$ cat src/rtl/thread_manager.sv
// thread_manager: central thread-control issuer.
//   - Boots thread 0 with a single init command right after reset release.
//   - Serialises thread-op requests (spawn/sleep/wake/kill). Each accepted op
//     drives one registered command pulse, then one response pulse.
//     Throughput is one op every 3 cycles.
//   - Allocates a free thread ID on spawn.
//   - Runs a round-robin scheduler over the threads that are valid & running.
//
// Ports:
//   clk, rst_n                  clock, async active-low reset
//   req_valid/req_ready         request handshake
//   req_op                      op code: 00 spawn, 01 sleep, 10 wake, 11 kill
//   req_act_trd, req_obj_trd    action and target thread (obj ignored on spawn)
//   req_pc                      start PC for spawn
//   trd_valid/running/error     per-thread CSR status (error is combinational)
//   cmd_init/slp/wake/kill      one-hot, one-cycle command pulses
//   cmd_obj_trd/act_trd/pc      command bus payload
//   rsp_valid/rsp_trd/rsp_fail  completion pulse, thread ID and fail flag
//   sched_en                    advance the scheduler this cycle
//   cur_trd/cur_vld             scheduled thread and "any thread runnable"
//
// Optional feature (macro THREAD_MGR_RR_ALLOC_EN):
//   defined   -> spawn searches round-robin from (last allocated + 1)
//   undefined -> spawn takes the lowest free index; no pointer register
module thread_manager #(
  parameter int          NUM_TRD  = 8,
  parameter int          TRD_W    = 3,
  parameter logic [31:0] START_PC = 32'h0000_0000
) (
  input  logic               clk,
  input  logic               rst_n,
  input  logic               req_valid,
  output logic               req_ready,
  input  logic [1:0]         req_op,
  input  logic [TRD_W-1:0]   req_act_trd,
  input  logic [TRD_W-1:0]   req_obj_trd,
  input  logic [31:0]        req_pc,
  input  logic [NUM_TRD-1:0] trd_valid,
  input  logic [NUM_TRD-1:0] trd_running,
  input  logic [NUM_TRD-1:0] trd_error,
  output logic               cmd_init,
  output logic               cmd_slp,
  output logic               cmd_wake,
  output logic               cmd_kill,
  output logic [TRD_W-1:0]   cmd_obj_trd,
  output logic [TRD_W-1:0]   cmd_act_trd,
  output logic [31:0]        cmd_pc,
  output logic               rsp_valid,
  output logic [TRD_W-1:0]   rsp_trd,
  output logic               rsp_fail,
  input  logic               sched_en,
  output logic [TRD_W-1:0]   cur_trd,
  output logic               cur_vld
);

  localparam logic [1:0] S_BOOT  = 2'd0;
  localparam logic [1:0] S_IDLE  = 2'd1;
  localparam logic [1:0] S_ISSUE = 2'd2;
  localparam logic [1:0] S_RESP  = 2'd3;

  localparam logic [1:0] OP_SPAWN = 2'b00;
  localparam logic [1:0] OP_SLP   = 2'b01;
  localparam logic [1:0] OP_WAKE  = 2'b10;
  localparam logic [1:0] OP_KILL  = 2'b11;

  logic [1:0]       state;
  logic [1:0]       op_q;
  logic             fail_q;
  logic             accept;
  logic             issue_fail;
  logic [TRD_W-1:0] alloc_base;
  logic [TRD_W-1:0] alloc_trd;
  logic             alloc_ok;

  assign req_ready  = (state == S_IDLE);
  assign accept     = req_valid & req_ready;
  // The CSR error responds combinationally to the bus, so it is sampled
  // while the pulse is out.
  assign issue_fail = fail_q | trd_error[cmd_obj_trd];

`ifdef THREAD_MGR_RR_ALLOC_EN
  logic [TRD_W-1:0] last_alloc;
  assign alloc_base = last_alloc;
`else
  // Searching from '1 + 1 wraps to 0, which gives lowest-free-index order.
  assign alloc_base = '1;
`endif

  // Free-thread search starting at alloc_base+1, wrapping modulo NUM_TRD.
  // The loop runs from the far end down, so the closest hit wins.
  always_comb begin
    logic [TRD_W-1:0] j;
    alloc_trd = '0;
    alloc_ok  = 1'b0;
    j         = '0;
    for (int k = NUM_TRD; k >= 1; k--) begin
      j = alloc_base + TRD_W'(k);
      if (!trd_valid[j]) begin
        alloc_trd = j;
        alloc_ok  = 1'b1;
      end
    end
  end

  always_ff @(posedge clk or negedge rst_n) begin
    if (!rst_n) begin
      state       <= S_BOOT;
      op_q        <= OP_SPAWN;
      fail_q      <= 1'b0;
      cmd_init    <= 1'b0;
      cmd_slp     <= 1'b0;
      cmd_wake    <= 1'b0;
      cmd_kill    <= 1'b0;
      cmd_obj_trd <= '0;
      cmd_act_trd <= '0;
      cmd_pc      <= '0;
      rsp_valid   <= 1'b0;
      rsp_trd     <= '0;
      rsp_fail    <= 1'b0;
`ifdef THREAD_MGR_RR_ALLOC_EN
      last_alloc  <= '0;
`endif
    end else begin
      // Pulses default low, so each lasts exactly one cycle.
      cmd_init  <= 1'b0;
      cmd_slp   <= 1'b0;
      cmd_wake  <= 1'b0;
      cmd_kill  <= 1'b0;
      rsp_valid <= 1'b0;
      case (state)
        S_BOOT: begin
          cmd_init    <= 1'b1;
          cmd_obj_trd <= '0;
          cmd_act_trd <= '0;
          cmd_pc      <= START_PC;
          state       <= S_IDLE;
        end
        S_IDLE: begin
          if (accept) begin
            // The payload registers double as the latched request, so the
            // command goes out in the very next cycle.
            op_q        <= req_op;
            cmd_act_trd <= req_act_trd;
            cmd_pc      <= req_pc;
            if (req_op == OP_SPAWN) begin
              cmd_obj_trd <= alloc_trd;
              fail_q      <= ~alloc_ok;
              cmd_init    <= alloc_ok;
            end else begin
              cmd_obj_trd <= req_obj_trd;
              fail_q      <= 1'b0;
              cmd_slp     <= (req_op == OP_SLP);
              cmd_wake    <= (req_op == OP_WAKE);
              cmd_kill    <= (req_op == OP_KILL);
            end
            state <= S_ISSUE;
          end
        end
        S_ISSUE: begin
          fail_q    <= issue_fail;
          rsp_valid <= 1'b1;
          rsp_trd   <= cmd_obj_trd;
          rsp_fail  <= issue_fail;
`ifdef THREAD_MGR_RR_ALLOC_EN
          if (op_q == OP_SPAWN && !issue_fail)
            last_alloc <= cmd_obj_trd;
`endif
          state <= S_RESP;
        end
        default: state <= S_IDLE;
      endcase
    end
  end

  // Round-robin scheduler. The search visits cur_trd+1 up to cur_trd+NUM_TRD,
  // so cur_trd itself is tried last. With nothing eligible, cur_trd holds.
  logic [NUM_TRD-1:0] eligible;
  logic [TRD_W-1:0]   sched_nxt;

  assign eligible = trd_valid & trd_running;

  always_comb begin
    logic [TRD_W-1:0] j;
    sched_nxt = cur_trd;
    j         = '0;
    for (int k = NUM_TRD; k >= 1; k--) begin
      j = cur_trd + TRD_W'(k);
      if (eligible[j]) sched_nxt = j;
    end
  end

  always_ff @(posedge clk or negedge rst_n) begin
    if (!rst_n) begin
      cur_trd <= '0;
      cur_vld <= 1'b0;
    end else begin
      cur_vld <= |eligible;
      if (sched_en) cur_trd <= sched_nxt;
    end
  end

endmodule

$ cat config.mk
export PLATFORM = asap7
export DESIGN_NAME = thread_manager
export DESIGN_NICKNAME = d
export VERILOG_FILES = /design/src/rtl/thread_manager.sv
export SDC_FILE = /design/constraint.sdc
export NUM_CORES = 1
export LEC_CHECK = 0
export CORE_AREA = 1 1 13.1 13.3
export CORNER = TC
export CTS_BUF_LIST = BUFx8_ASAP7_75t_R
export CTS_CLUSTER_SIZE = 8
export DETAILED_ROUTE_END_ITERATION = 10
export DIE_AREA = 0 0 14.1 14.3
export DONT_BUFFER_PORTS = 1
export SKIP_LAST_GASP = 1
export SLEW_MARGIN = 10
export SYNTH_ARGS = -nofsm -noshare
export SYNTH_HDL_FRONTEND = slang
export SYNTH_SLANG_ARGS = --single-unit
$ cat constraint.sdc
# times in ps, capacitances in fF
create_clock -name clk -period 408 [get_ports clk]
set_input_delay 40.8 -clock clk [delete_from_list [all_inputs] [get_ports clk]]
set_output_delay 40.8 -clock clk [all_outputs]
set_load 2 [all_outputs]
# After elaboration in Yosys (flattened, before gate mapping)
# Cells that the tools add are included.
# word_totals
register_bits	54
latchBits	0
ram_bits	0
romBits	0
output_inout_bits	52
mem_count	0
# classes
n_addsub	7
mul	0
n_div	0
n_lt_le_gt_ge	8
n_eq_ne	6
n_shift	0
n_mux	64
bitwise_logic	4
n_reduce_logical	9
# op_table
operator	count
$pmux 32 s2	1
$mux 3	18
$lt 3x4->1 const B	8
$mux 32	1
$mux 1	30
$bmux 1 s3	8
$add 3x3->3 const B	4
$pmux 3 s2	2
$and 8x8->8	1
$reduce_or 8->1	1
$reduce_bool 7->1	1
$add 3x2->3 const B	2
$eq 2x2->1 const B	3
$reduce_and 2->1	3
$eq 2x1->1 const B	2
$logic_not 2->1	2
$pmux 1 s2	2
$pmux 2 s2	1
$reduce_bool 2->1	2
$add 3x1->3 const B	1
$mux 2	1
$ne 2x1->1 const B	1
$and 1x1->1	1
$not 1->1	1
$or 1x1->1	1

# Longest topological paths before layout
# Gate-level depths: netlist (run 1).
# logic_depth
word_depth	12
mapped_depth	10
mapped_depth_nobuf	8

# Worst setup path before layout (run 1)
# OpenSTA, ideal clock, no wires.
# synth_path
path_type	reg2reg
start	register cur_trd[0]
end	register cur_trd[0]
arrival_ps	313.5
required_ps	385.0
slack_ps	71.4
path_stages_with_launch	10
n_path_buf	1
path_cell_list	DFFASRHQNx1 -> BUFx12f -> XNOR2x1 -> OA211x2 -> OR3x1 -> AND2x2 -> AND5x2 -> AOI21x1 -> OA21x2 -> XNOR2x1
# synth_via
elab_chain_cells	9
# synth_lines
item	line	source
start, declared	52	output logic [TRD_W-1:0] cur_trd,
start signal, assigned	198	if (sched_en) cur_trd <= sched_nxt;
$add 3x3->3	187	j = cur_trd + TRD_W'(k);
$bmux 1 s3	188	if (eligible[j]) sched_nxt = j;
$mux 1 (implied by the code)	188	
$mux 3 (6 in a row)	188	
# Parallel ways exist; a longest one is shown, timed or not. The select of a mux whose other input is x is not followed.
# A chain may end at the register's enable or synchronous reset.

# Worst setup path in the final report (run 1)
# layout_path
start	register cur_trd[0]
end	register cur_trd[2]
# The elaborated chain is that of the path after synthesis.

==> flow_summary.toml, run 1 <==
[status]
status = "complete, no violations"

[yosys]
ys_types = 41
synth-main-ff-cell = "DFFASRHQNx1"
synth-warning-count = 1
postSynth.asyncResetShare_pct = 100.0
synth-seq-cells = 54
post_synth.cell_area_avg_um2 = 0.1394
synth_seq_area_share_pct = 43.70
synth_area_um2 = 46.85
syn_inst = 336

[die]
core_area_um2 = 146.3
initial_utilization_pct = 32.02
die_h_um = 14.30
die_x_um = 14.10
ios = 120
dieArea_um2 = 201.6
num_rows = 45

[placement]
io_buffer_count = 0
place_congestion = 0.5843
dp_hpwl_um = 826
dp_cells = 462

[detailed_routing]
wire_per_inst_um = 2.166
drc = 0
vias = 3578
ant_nets = 0
wl_um = 1120
first_pass_iters = 4
viasPerCell = 6.921
drt_iter0_drc = 216

[power_and_ir_drop]
power_frac_clock_pct = 12.1
power_uw = 817.4
seqPwrFrac_pct = 27.4
p_comb_share_pct = 60.5
leakagePower_uw = 0.03225
ir_drop_mv = 3.811
p_switching_uw = 353.1
power_density_nw_per_um2 = 14920
p_int_uw = 464.3
switching_share_pct = 43.20

[worst_setup_path]
cp.arrival_ps = 391
crit_fanout = 19
crit_slowest_cell = "DFFASRHQNx1"
crit_start = "cur_trd[0]"
endpoint_kind = "flop"
reg2reg_slack_ps = 53
critPathKind = "reg2reg"
max_stage_delay_ps = 62
worst_ep_required_time_ps = 444
cp-start-kind = "flop"
crit_chain = "BUFx6f -> INVx5 -> AO21x2 -> OAI22x1 -> AO221x1 -> OA211x2 -> AOI211x1 -> OA211x2 -> OA22x2"
r2r_start = "cur_trd[0]"
worst_path_most_repeated_cell = "OA211x2"

[clock_network]
cts_sinks = 54
ctsLongestPathBuffers = 2
cts-root-buf = "BUFx8"
tritoncts = "built"
cts.htree.levels = 2
clk_latency_ps = 50
cts-resized-gates = 0
cts-buffers-inserted = 5
clk_pin_slew_ps = 20

[global_route]
grt_pass1_vias = 3308
track_usage_pct = 6.708
grt_overflow = 0
grt_pass1_wl_um = 1748
grt_max_degree = 55

[sta]
max_freq_mhz = 2817
period_needed_ps = 355.0
setup_viol = 0
period_share_pct = 87.02
fin_skew_ps = 3.427
maxSlewViolCount = 0
worstMarginPinSlew_ps = 239.2
slew_headroom_pct = 25.25
rsz0062_at_grt = "false"
fin_tns_setup_ps = 0
hold_violations = 0

[final_layout]
fillers = 696
final_cell_mix = "INVx1 (67), DFFASRHQNx1 (54), TIEHIx1 (54)"
instances_no_fill = 517
syn_to_final_growth_pct = 16.96
diodes = 0
final_common_cell = "INVx1"
post_route_cells_drive_above_1_share_pct = 26.23
nNetsFinal = 494

[worst_hold_path]
hold_path.class = "in2reg"
worstHoldStart = "req_op[1]"

[run]
cap_violations = 0
final timing paths:
path,depth (start not counted),to
worst min-delay path,2,cmd_wake
min in group asynchronous,1,cmd_pc[15]
worst max register to register,9,cur_trd[2]
worst min register to register,1,rsp_fail
worst max-delay path,9,cur_trd[2]
max in group asynchronous,1,cmd_act_trd[1]
registers in the layout, indices dropped and copies added, names as in the netlist:
register / flops
rsp_valid: 1
cur_trd: 3
cmd_kill: 1
rsp_trd: 3
cmd_obj_trd: 3
cmd_slp: 1
rsp_fail: 1
cmd_pc: 32
state: 2
cmd_wake: 1
cmd_act_trd: 3
fail_q: 1
cur_vld: 1
cmd_init: 1
power by group through the flow:
stage | combinational, uW | clock, uW | sequential, uW
2_1_floorplan | 460 | 0 | 222
3_3_place_gp | 477 | 0 | 227
3_5_place_dp | 480 | 0 | 227
4_1_cts | 497 | 103 | 224
5_1_grt | 522 | 108 | 226
6_report | 495 | 99.0 | 224
cell type report:
type	instances	area, um^2	share of cell area, %
clock buffers	5	0.8748	1.597
clock inverters	3	0.2479	0.4524
inverters	70	3.149	5.748
multi-input cells	192	21.35	38.96
flip-flops and latches	54	20.47	37.36
well taps	90	2.624	4.790
tie cells	54	2.362	4.311
repair buffers	49	3.718	6.786
critical path, delay by kind of cell (launching register included):
family | cells | cell delay [ps]
buf+inv | 2 | 56
compound gates | 7 | 216
flops | 1 | 62
layer usage:
layer  part of all wire (%)  routed length, um  GRT usage [%]
M7                        0                  0              0
M4                       15                168          3.794
M6                        0                  0              0
M3                       47                526          12.86
M5                      4.0                 45          1.981
M2                       34                379          14.30
per-stage QoR:
step                util [%]  instance area, um^2  worst slack, ps  hold WS (ps)
global route           37.45                54.79            43.24         3.048
floorplan                  -                49.16            71.40         19.64
finish                 37.45                54.79            52.97         6.062
detailed placement     34.34                50.24            51.75         20.80
global placement       34.34                50.24            55.17         20.76
CTS                    37.45                54.79            56.29        0.5279
what timing repair did:
item,CTS,global route
hold endpoints to repair,95,0
endpoints found under the setup margin,0,0
hold buffers,47,0
setup buffers,0,0
synth_stat cells (2+ instances only):
library cell	count	area, um^2
BUFx6f	3	0.4374
OR3x1	13	1.137
AOI21x1	7	0.8165
OR4x1	3	0.3062
NAND2x1	12	1.050
AOI211x1	3	0.5249
AND4x1	4	0.4082
XNOR2x2	4	0.6415
INVx2	2	0.1166
INVx1	67	2.931
AOI22x1	2	0.2916
OA21x2	7	0.7144
AND2x2	15	1.312
AO22x1	2	0.2624
AO211x2	2	0.4666
NOR3x1	2	0.3208
XNOR2x1	2	0.3499
OAI21x1	4	0.4666
AO21x2	3	0.3062
AND3x1	21	1.837
DFFASRHQNx1	54	20.47
AOI221x1	2	0.4082
OR2x2	4	0.3499
OA211x2	11	1.283
BUFx2	14	1.021
NAND3x1	2	0.3208
NOR2x1	5	0.4374
OAI22x1	3	0.4374
AO32x1	39	4.549
AO21x1	12	1.050
AO221x1	2	0.2916
cells by family (layout without fill, tap and decap cells):
logic type / after synthesis / after routing / share of synthesized area (%)
xor+xnor: 6 / 6 / 2.116
buf+inv: 89 / 127 / 10.64
other cells: 1 / 54 / 0.09337
compound gates: 100 / 100 / 25.65
flops: 54 / 54 / 43.70
simple gates: 86 / 86 / 17.80
Power figures use the tool's default switching activity.
==> run 2: changes to the inputs <==
--- a/config.mk
+++ b/config.mk
@@ -5,12 +5,12 @@
 export SDC_FILE = /design/constraint.sdc
 export NUM_CORES = 1
 export LEC_CHECK = 0
-export CORE_AREA = 1 1 13.1 13.3
+export CORE_AREA = 1 1 13.6 13.8
 export CORNER = TC
 export CTS_BUF_LIST = BUFx8_ASAP7_75t_R
 export CTS_CLUSTER_SIZE = 8
 export DETAILED_ROUTE_END_ITERATION = 10
-export DIE_AREA = 0 0 14.1 14.3
+export DIE_AREA = 0 0 14.6 14.8
 export DONT_BUFFER_PORTS = 1
 export SKIP_LAST_GASP = 1
 export SLEW_MARGIN = 10
==> run 2 against run 1 <==
Cell count is 0.19% lower; die area is 7.2% higher; worst hold slack lost 0.18 ps; sequential share of layout area increased by 0.20 points; cell area shrank 0.53%; register-to-register slack got worse by 17 ps; count of clock-buffer cells in the layout unchanged; worst setup slack worse by 17 ps; core utilization fell by 3.2 points; critical path depth stayed put; wire length fell by 2.9%; via count decreased by 1.9%.
==> flow_summary.toml, run 2 (synthesis gave the netlist of run 1 again) <==
[worst_hold_path]
hold_path.class = "in2reg"
holdPathEnd = "cmd_obj_trd[1]"
whs_path_depth = 1
worstHoldStart = "req_valid"

[final_layout]
diodes = 0
final_common_cell = "INVx1"
top_register = "cmd_pc"
seqCellArea_um2 = 20.47
multi_input_area_um2 = 21.35
nNetsFinal = 489
largest_reg_flops = 32
final_cell_mix = "INVx1 (67), DFFASRHQNx1 (54), TIEHIx1 (54)"
final_cell_area_um2 = 54.50
finish.utilization_pct = 34.28
syn_to_final_growth_pct = 16.34
post_route_cells_drive_above_1_share_pct = 25.36
fillers = 726

[worst_setup_path]
cp_top_family = "compound AO/OA/AOI/OAI gates"
reg2reg_slack_ps = 36
reg2reg_depth = 9
r2r-end = "cur_trd[2]"
critPathKind = "reg2reg"
max_stage_delay_ps = 86
crit_slowest_cell = "DFFASRHQNx1"
path_buf_inv = 2
crit_fanout = 13
endpoint_kind = "flop"
crit_chain = "BUFx3 -> AND2x2 -> INVx1 -> OAI22x1 -> AO221x1 -> OA211x2 -> AOI211x1 -> OA211x2 -> OA22x2"
r2r_start = "cur_trd[1]"
worst_path_most_repeated_cell = "OA211x2"
worst_ep_required_time_ps = 444
cp.arrival_ps = 407
cp-start-kind = "flop"

[die]
core_area_um2 = 159.0
num_rows = 47
dieArea_um2 = 216.1
die_x_um = 14.60
die_h_um = 14.80
initial_utilization_pct = 29.47
ios = 120

[detailed_routing]
ant_nets = 0
vias = 3509
wl_um = 1088
dr_wl_m4_um = 193
wire_per_inst_um = 2.109
wl_m3_um = 505
first_pass_iters = 3
drt_iter0_drc = 113
viasPerCell = 6.800
drc = 0
wl_m2_um = 344

[sta]
max_freq_mhz = 2690
slew_headroom_pct = 18.99
rsz0062_at_grt = "false"
fin_tns_setup_ps = 0
fin_skew_ps = 3.432
period_share_pct = 91.11
period_needed_ps = 371.7
setup_viol = 0
hold_violations = 0
worstMarginPinSlew_ps = 259.2
maxSlewViolCount = 0

[power_and_ir_drop]
leakagePower_uw = 0.03174
ir_drop_mv = 3.265
power_density_nw_per_um2 = 14830

[clock_network]
ctsLongestPathBuffers = 2
tritoncts = "built"
cts-resized-gates = 0
clk_pin_slew_ps = 21
cts.htree.levels = 2
clk_latency_ps = 50
cts-buffers-inserted = 5
cts-root-buf = "BUFx8"
cts_sinks = 54

[global_route]
grt_pass1_vias = 3279
track_usage_pct = 6.087
grt_overflow = 0
grt_max_degree = 55
grt_pass1_wl_um = 1693

[placement]
dp_hpwl_um = 823
place_congestion = 0.5800
io_buffer_count = 0
place_area_um2 = 50.39

[status]
status = "complete, no violations"

[run]
cap_violations = 0
==> run 2: layout make-up <==
| type | instances | share of cell area, % |
|---|---|---|
| tie cells | 54 | 4.334 |
| repair buffers | 44 | 6.073 |
| flip-flops and latches | 54 | 37.56 |
| multi-input cells | 192 | 39.17 |
| well taps | 94 | 5.029 |
| clock buffers | 5 | 1.605 |
| clock inverters | 3 | 0.4548 |
| inverters | 70 | 5.778 |
==> run 2: worst max-delay path by stage <==
| stage | from | to | slack (ps) | cells after the start |
|---|---|---|---|---|
| finish | cur_trd[1] | cur_trd[2] | 36 | 9 |
| global route | cur_trd[1] | cur_trd[2] | 25 | 9 |
| CTS | cur_trd[1] | cur_trd[2] | 37 | 9 |
| detailed placement | cur_trd[1] | cur_trd[2] | 41 | 9 |
| global placement | cur_trd[0] | cur_trd[0] | 44 | 9 |
| floorplan | cur_trd[0] | cur_trd[0] | 71 | 9 |
==> run 2: stage by stage <==
step | instances | setup slack (ps) | power (uW) | hold WS [ps]
2_1_floorplan | 389 | 71.40 | 681.7 | 19.64
3_3_place_gp | 467 | 44.23 | 702.1 | 20.66
3_5_place_dp | 467 | 40.68 | 705.7 | 20.65
4_1_cts | 516 | 37.49 | 812.6 | 0.1409
5_1_grt | 516 | 24.70 | 844.6 | 3.336
6_report | 516 | 36.27 | 808.1 | 5.880
==> run 2: metal layers <==
| metal | up-vias | track usage, % |
|---|---|---|
| M1 | 1298 | - |
| M7 | - | 0 |
| M6 | 0 | 0 |
| M2 | 1854 | 12.01 |
| M5 | 2 | 1.734 |
| M3 | 305 | 12.11 |
| M4 | 50 | 3.950 |
==> run 2: where the power goes <==
part	total (uW)	switching [uW]	internal, uW
registers	224	23.4	201
clock network	97.3	51.9	45.4
logic	487	273	214
==> run 2: worst register-to-register path: stages, from the launching register on <==
cell	delay, ps
DFFASRHQNx1	86
BUFx3	45
AND2x2	39
INVx1	14
OAI22x1	15
AO221x1	49
OA211x2	46
AOI211x1	14
OA211x2	27
OA22x2	21
==> run 2: what timing repair did <==
| item | in CTS | in global routing |
|---|---|---|
| setup buffers | 0 | 0 |
| endpoints found under the hold margin | 94 | 0 |
| hold buffers | 41 | 0 |
==> run 3: changes to the inputs <==
--- a/config.mk
+++ b/config.mk
@@ -5,12 +5,13 @@
 export SDC_FILE = /design/constraint.sdc
 export NUM_CORES = 1
 export LEC_CHECK = 0
-export CORE_AREA = 1 1 13.6 13.8
+export ABC_AREA = 1
+export CORE_AREA = 1 1 14.2 14.4
 export CORNER = TC
 export CTS_BUF_LIST = BUFx8_ASAP7_75t_R
 export CTS_CLUSTER_SIZE = 8
 export DETAILED_ROUTE_END_ITERATION = 10
-export DIE_AREA = 0 0 14.6 14.8
+export DIE_AREA = 0 0 15.2 15.4
 export DONT_BUFFER_PORTS = 1
 export SKIP_LAST_GASP = 1
 export SLEW_MARGIN = 10
==> run 3 against run 2 <==
Cell count rose by 11%; maximum frequency fell by 3.1%; clock power rose by 9%; flip-flop and latch count did not move; sequential power barely moved.
==> flow_summary.toml, run 3 <==
[worst_setup_path]
worst_ep_required_time_ps = 443
cp.arrival_ps = 419
crit_fanout = 16
cp-start-kind = "flop"
endpoint_kind = "flop"
critPathKind = "reg2reg"

[yosys]
synth-seq-cells = 54
syn_inst = 388
yosysMostFrequentCell = "INVx1"
synth_seq_area_share_pct = 39.76
yosysTopAreaCell = "DFFASRHQNx1"
synth-main-ff-cell = "DFFASRHQNx1"
post_synth.cell_area_avg_um2 = 0.1327
synth_area_um2 = 51.48
postSynth.asyncResetShare_pct = 100.0
synth_area_leaders = "DFFASRHQNx1 (40%), AO22x1 (9.7%), AOI21x1 (8.2%)"
ys_types = 24
synth_top_area_share_pct = 39.76
synth-warning-count = 1
synthTopCellsByCount = "INVx1 (74), DFFASRHQNx1 (54), AO22x1 (38)"

[sta]
hold_violations = 0
period_share_pct = 94.04
setup_viol = 0
period_needed_ps = 383.7
fin_tns_setup_ps = 0
max_freq_mhz = 2606
slew_headroom_pct = 23.82
rsz0062_at_grt = "false"
fin_hold_ws_ps = 1.339
fin_skew_ps = 3.451
finalWorstSetupSlack_ps = 24.31
worstMarginPinSlew_ps = 243.8
maxSlewViolCount = 0

[die]
core_area_um2 = 173.6
dieArea_um2 = 234.1
initial_utilization_pct = 29.65
die_h_um = 15.40
ios = 120
num_rows = 49
die_x_um = 15.20

[final_layout]
final_common_cell = "INVx1"
diodes = 0
post_route_cells_drive_above_1_share_pct = 17.34
top_register = "cmd_pc"
final_cell_mix = "INVx1 (74), DFFASRHQNx1 (54), TIEHIx1 (54)"
largest_reg_flops = 32
nNetsFinal = 540
syn_to_final_growth_pct = 15.58

[clock_network]
cts-resized-gates = 0
cts_sinks = 54
cts.htree.levels = 2
cts-buffers-inserted = 5
clk_pin_slew_ps = 21
ctsLongestPathBuffers = 2
clk_latency_ps = 51
tritoncts = "built"
cts-root-buf = "BUFx8"

[global_route]
grt_pass1_wl_um = 1747
grt_max_degree = 55
track_usage_pct = 5.778
grt_overflow = 0
grt_pass1_vias = 3428

[detailed_routing]
wire_per_inst_um = 2.009
viasPerCell = 6.331
ant_nets = 0
drc = 0
wl_um = 1147
drt_iter0_drc = 82
first_pass_iters = 2
vias = 3615

[placement]
place_congestion = 0.5528
io_buffer_count = 0
post-place-ws_ps = 21.18
dp_hpwl_um = 908

[status]
status = "complete, no violations"

[worst_hold_path]
hold_path.class = "in2reg"

[run]
cap_violations = 0

[power_and_ir_drop]
leakagePower_uw = 0.03367
power_density_nw_per_um2 = 16120
ir_drop_mv = 4.929
[run 3: path summary, 6_finish.rpt]
kind | start | to | slack [ps] | cells after the start
max | cur_trd[0] | cur_trd[0] | 24 | 11
min reg2reg | fail_q | fail_q | 58 | 1
max reg2reg | cur_trd[0] | cur_trd[0] | 24 | 11
min | sched_en | cur_trd[1] | 1 | 3
min in group asynchronous | rst_n | cmd_pc[16] | 35 | 1
max in group asynchronous | rst_n | cur_trd[0] | 324 | 1
[run 3: metal layers]
layer	share of wire [%]	GRT usage, %	vias to the layer above	wire [um]
M4	13	2.664	52	152
M5	5.1	2.146	0	58
M3	44	10.57	225	505
M2	38	13.16	1963	431
M1	-	-	1375	-
M6	0	0	0	0
M7	0	0	-	0
[run 3: repair_timing]
action	CTS	global route
hold endpoints to repair	92	0
hold buffers	39	0
setup buffers	0	0
[run 3: cells by family after synthesis]
kind of cell	after synthesis	synth area share, %
AO/OA/AOI/OAI	132	29.96
XOR/XNOR	5	1.586
buffers and inverters	99	10.51
flip-flops	54	39.76
other	1	0.08496
AND/OR/NAND/NOR	97	18.10
[run 3: area by class of cell]
| cell class | count | area (um^2) |
|---|---|---|
| multi-input cells | 234 | 25.56 |
| flip-flops and latches | 54 | 20.47 |
| inverters | 79 | 3.528 |
| clock inverters | 3 | 0.5686 |
| tie cells | 54 | 2.362 |
| fillers | 812 | 114.1 |
| clock buffers | 5 | 0.8748 |
| well taps | 98 | 2.858 |
| repair buffers | 44 | 3.281 |
[run 3: worst max-delay path, stage by stage (launching register included)]
cell	delay [ps]
DFFASRHQNx1	90
BUFx3	54
AOI21x1	29
INVx1	20
AOI21x1	24
OAI21x1	24
AOI21x1	30
INVx2	12
NOR2x1	13
AOI21x1	21
NAND2x2	20
XOR2x1	22
[run 3: power breakdown]
part	switching (uW)	internal [uW]	leakage, uW
registers	27.9	196	0.00879
logic	420	209	0.0232
clock network	58.5	47.8	0.00165
total	507	452	0.0337
[run 3: metrics by stage]
step	power, uW	cell area [um^2]	utilization, %	instances
6_report	959.0	59.50	34.27	571
5_1_grt	1005	59.50	34.27	571
3_3_place_gp	845.7	55.21	31.80	524
4_1_cts	965.2	59.50	34.27	571
3_5_place_dp	848.2	55.21	31.80	524
2_1_floorplan	805.6	53.80	-	441
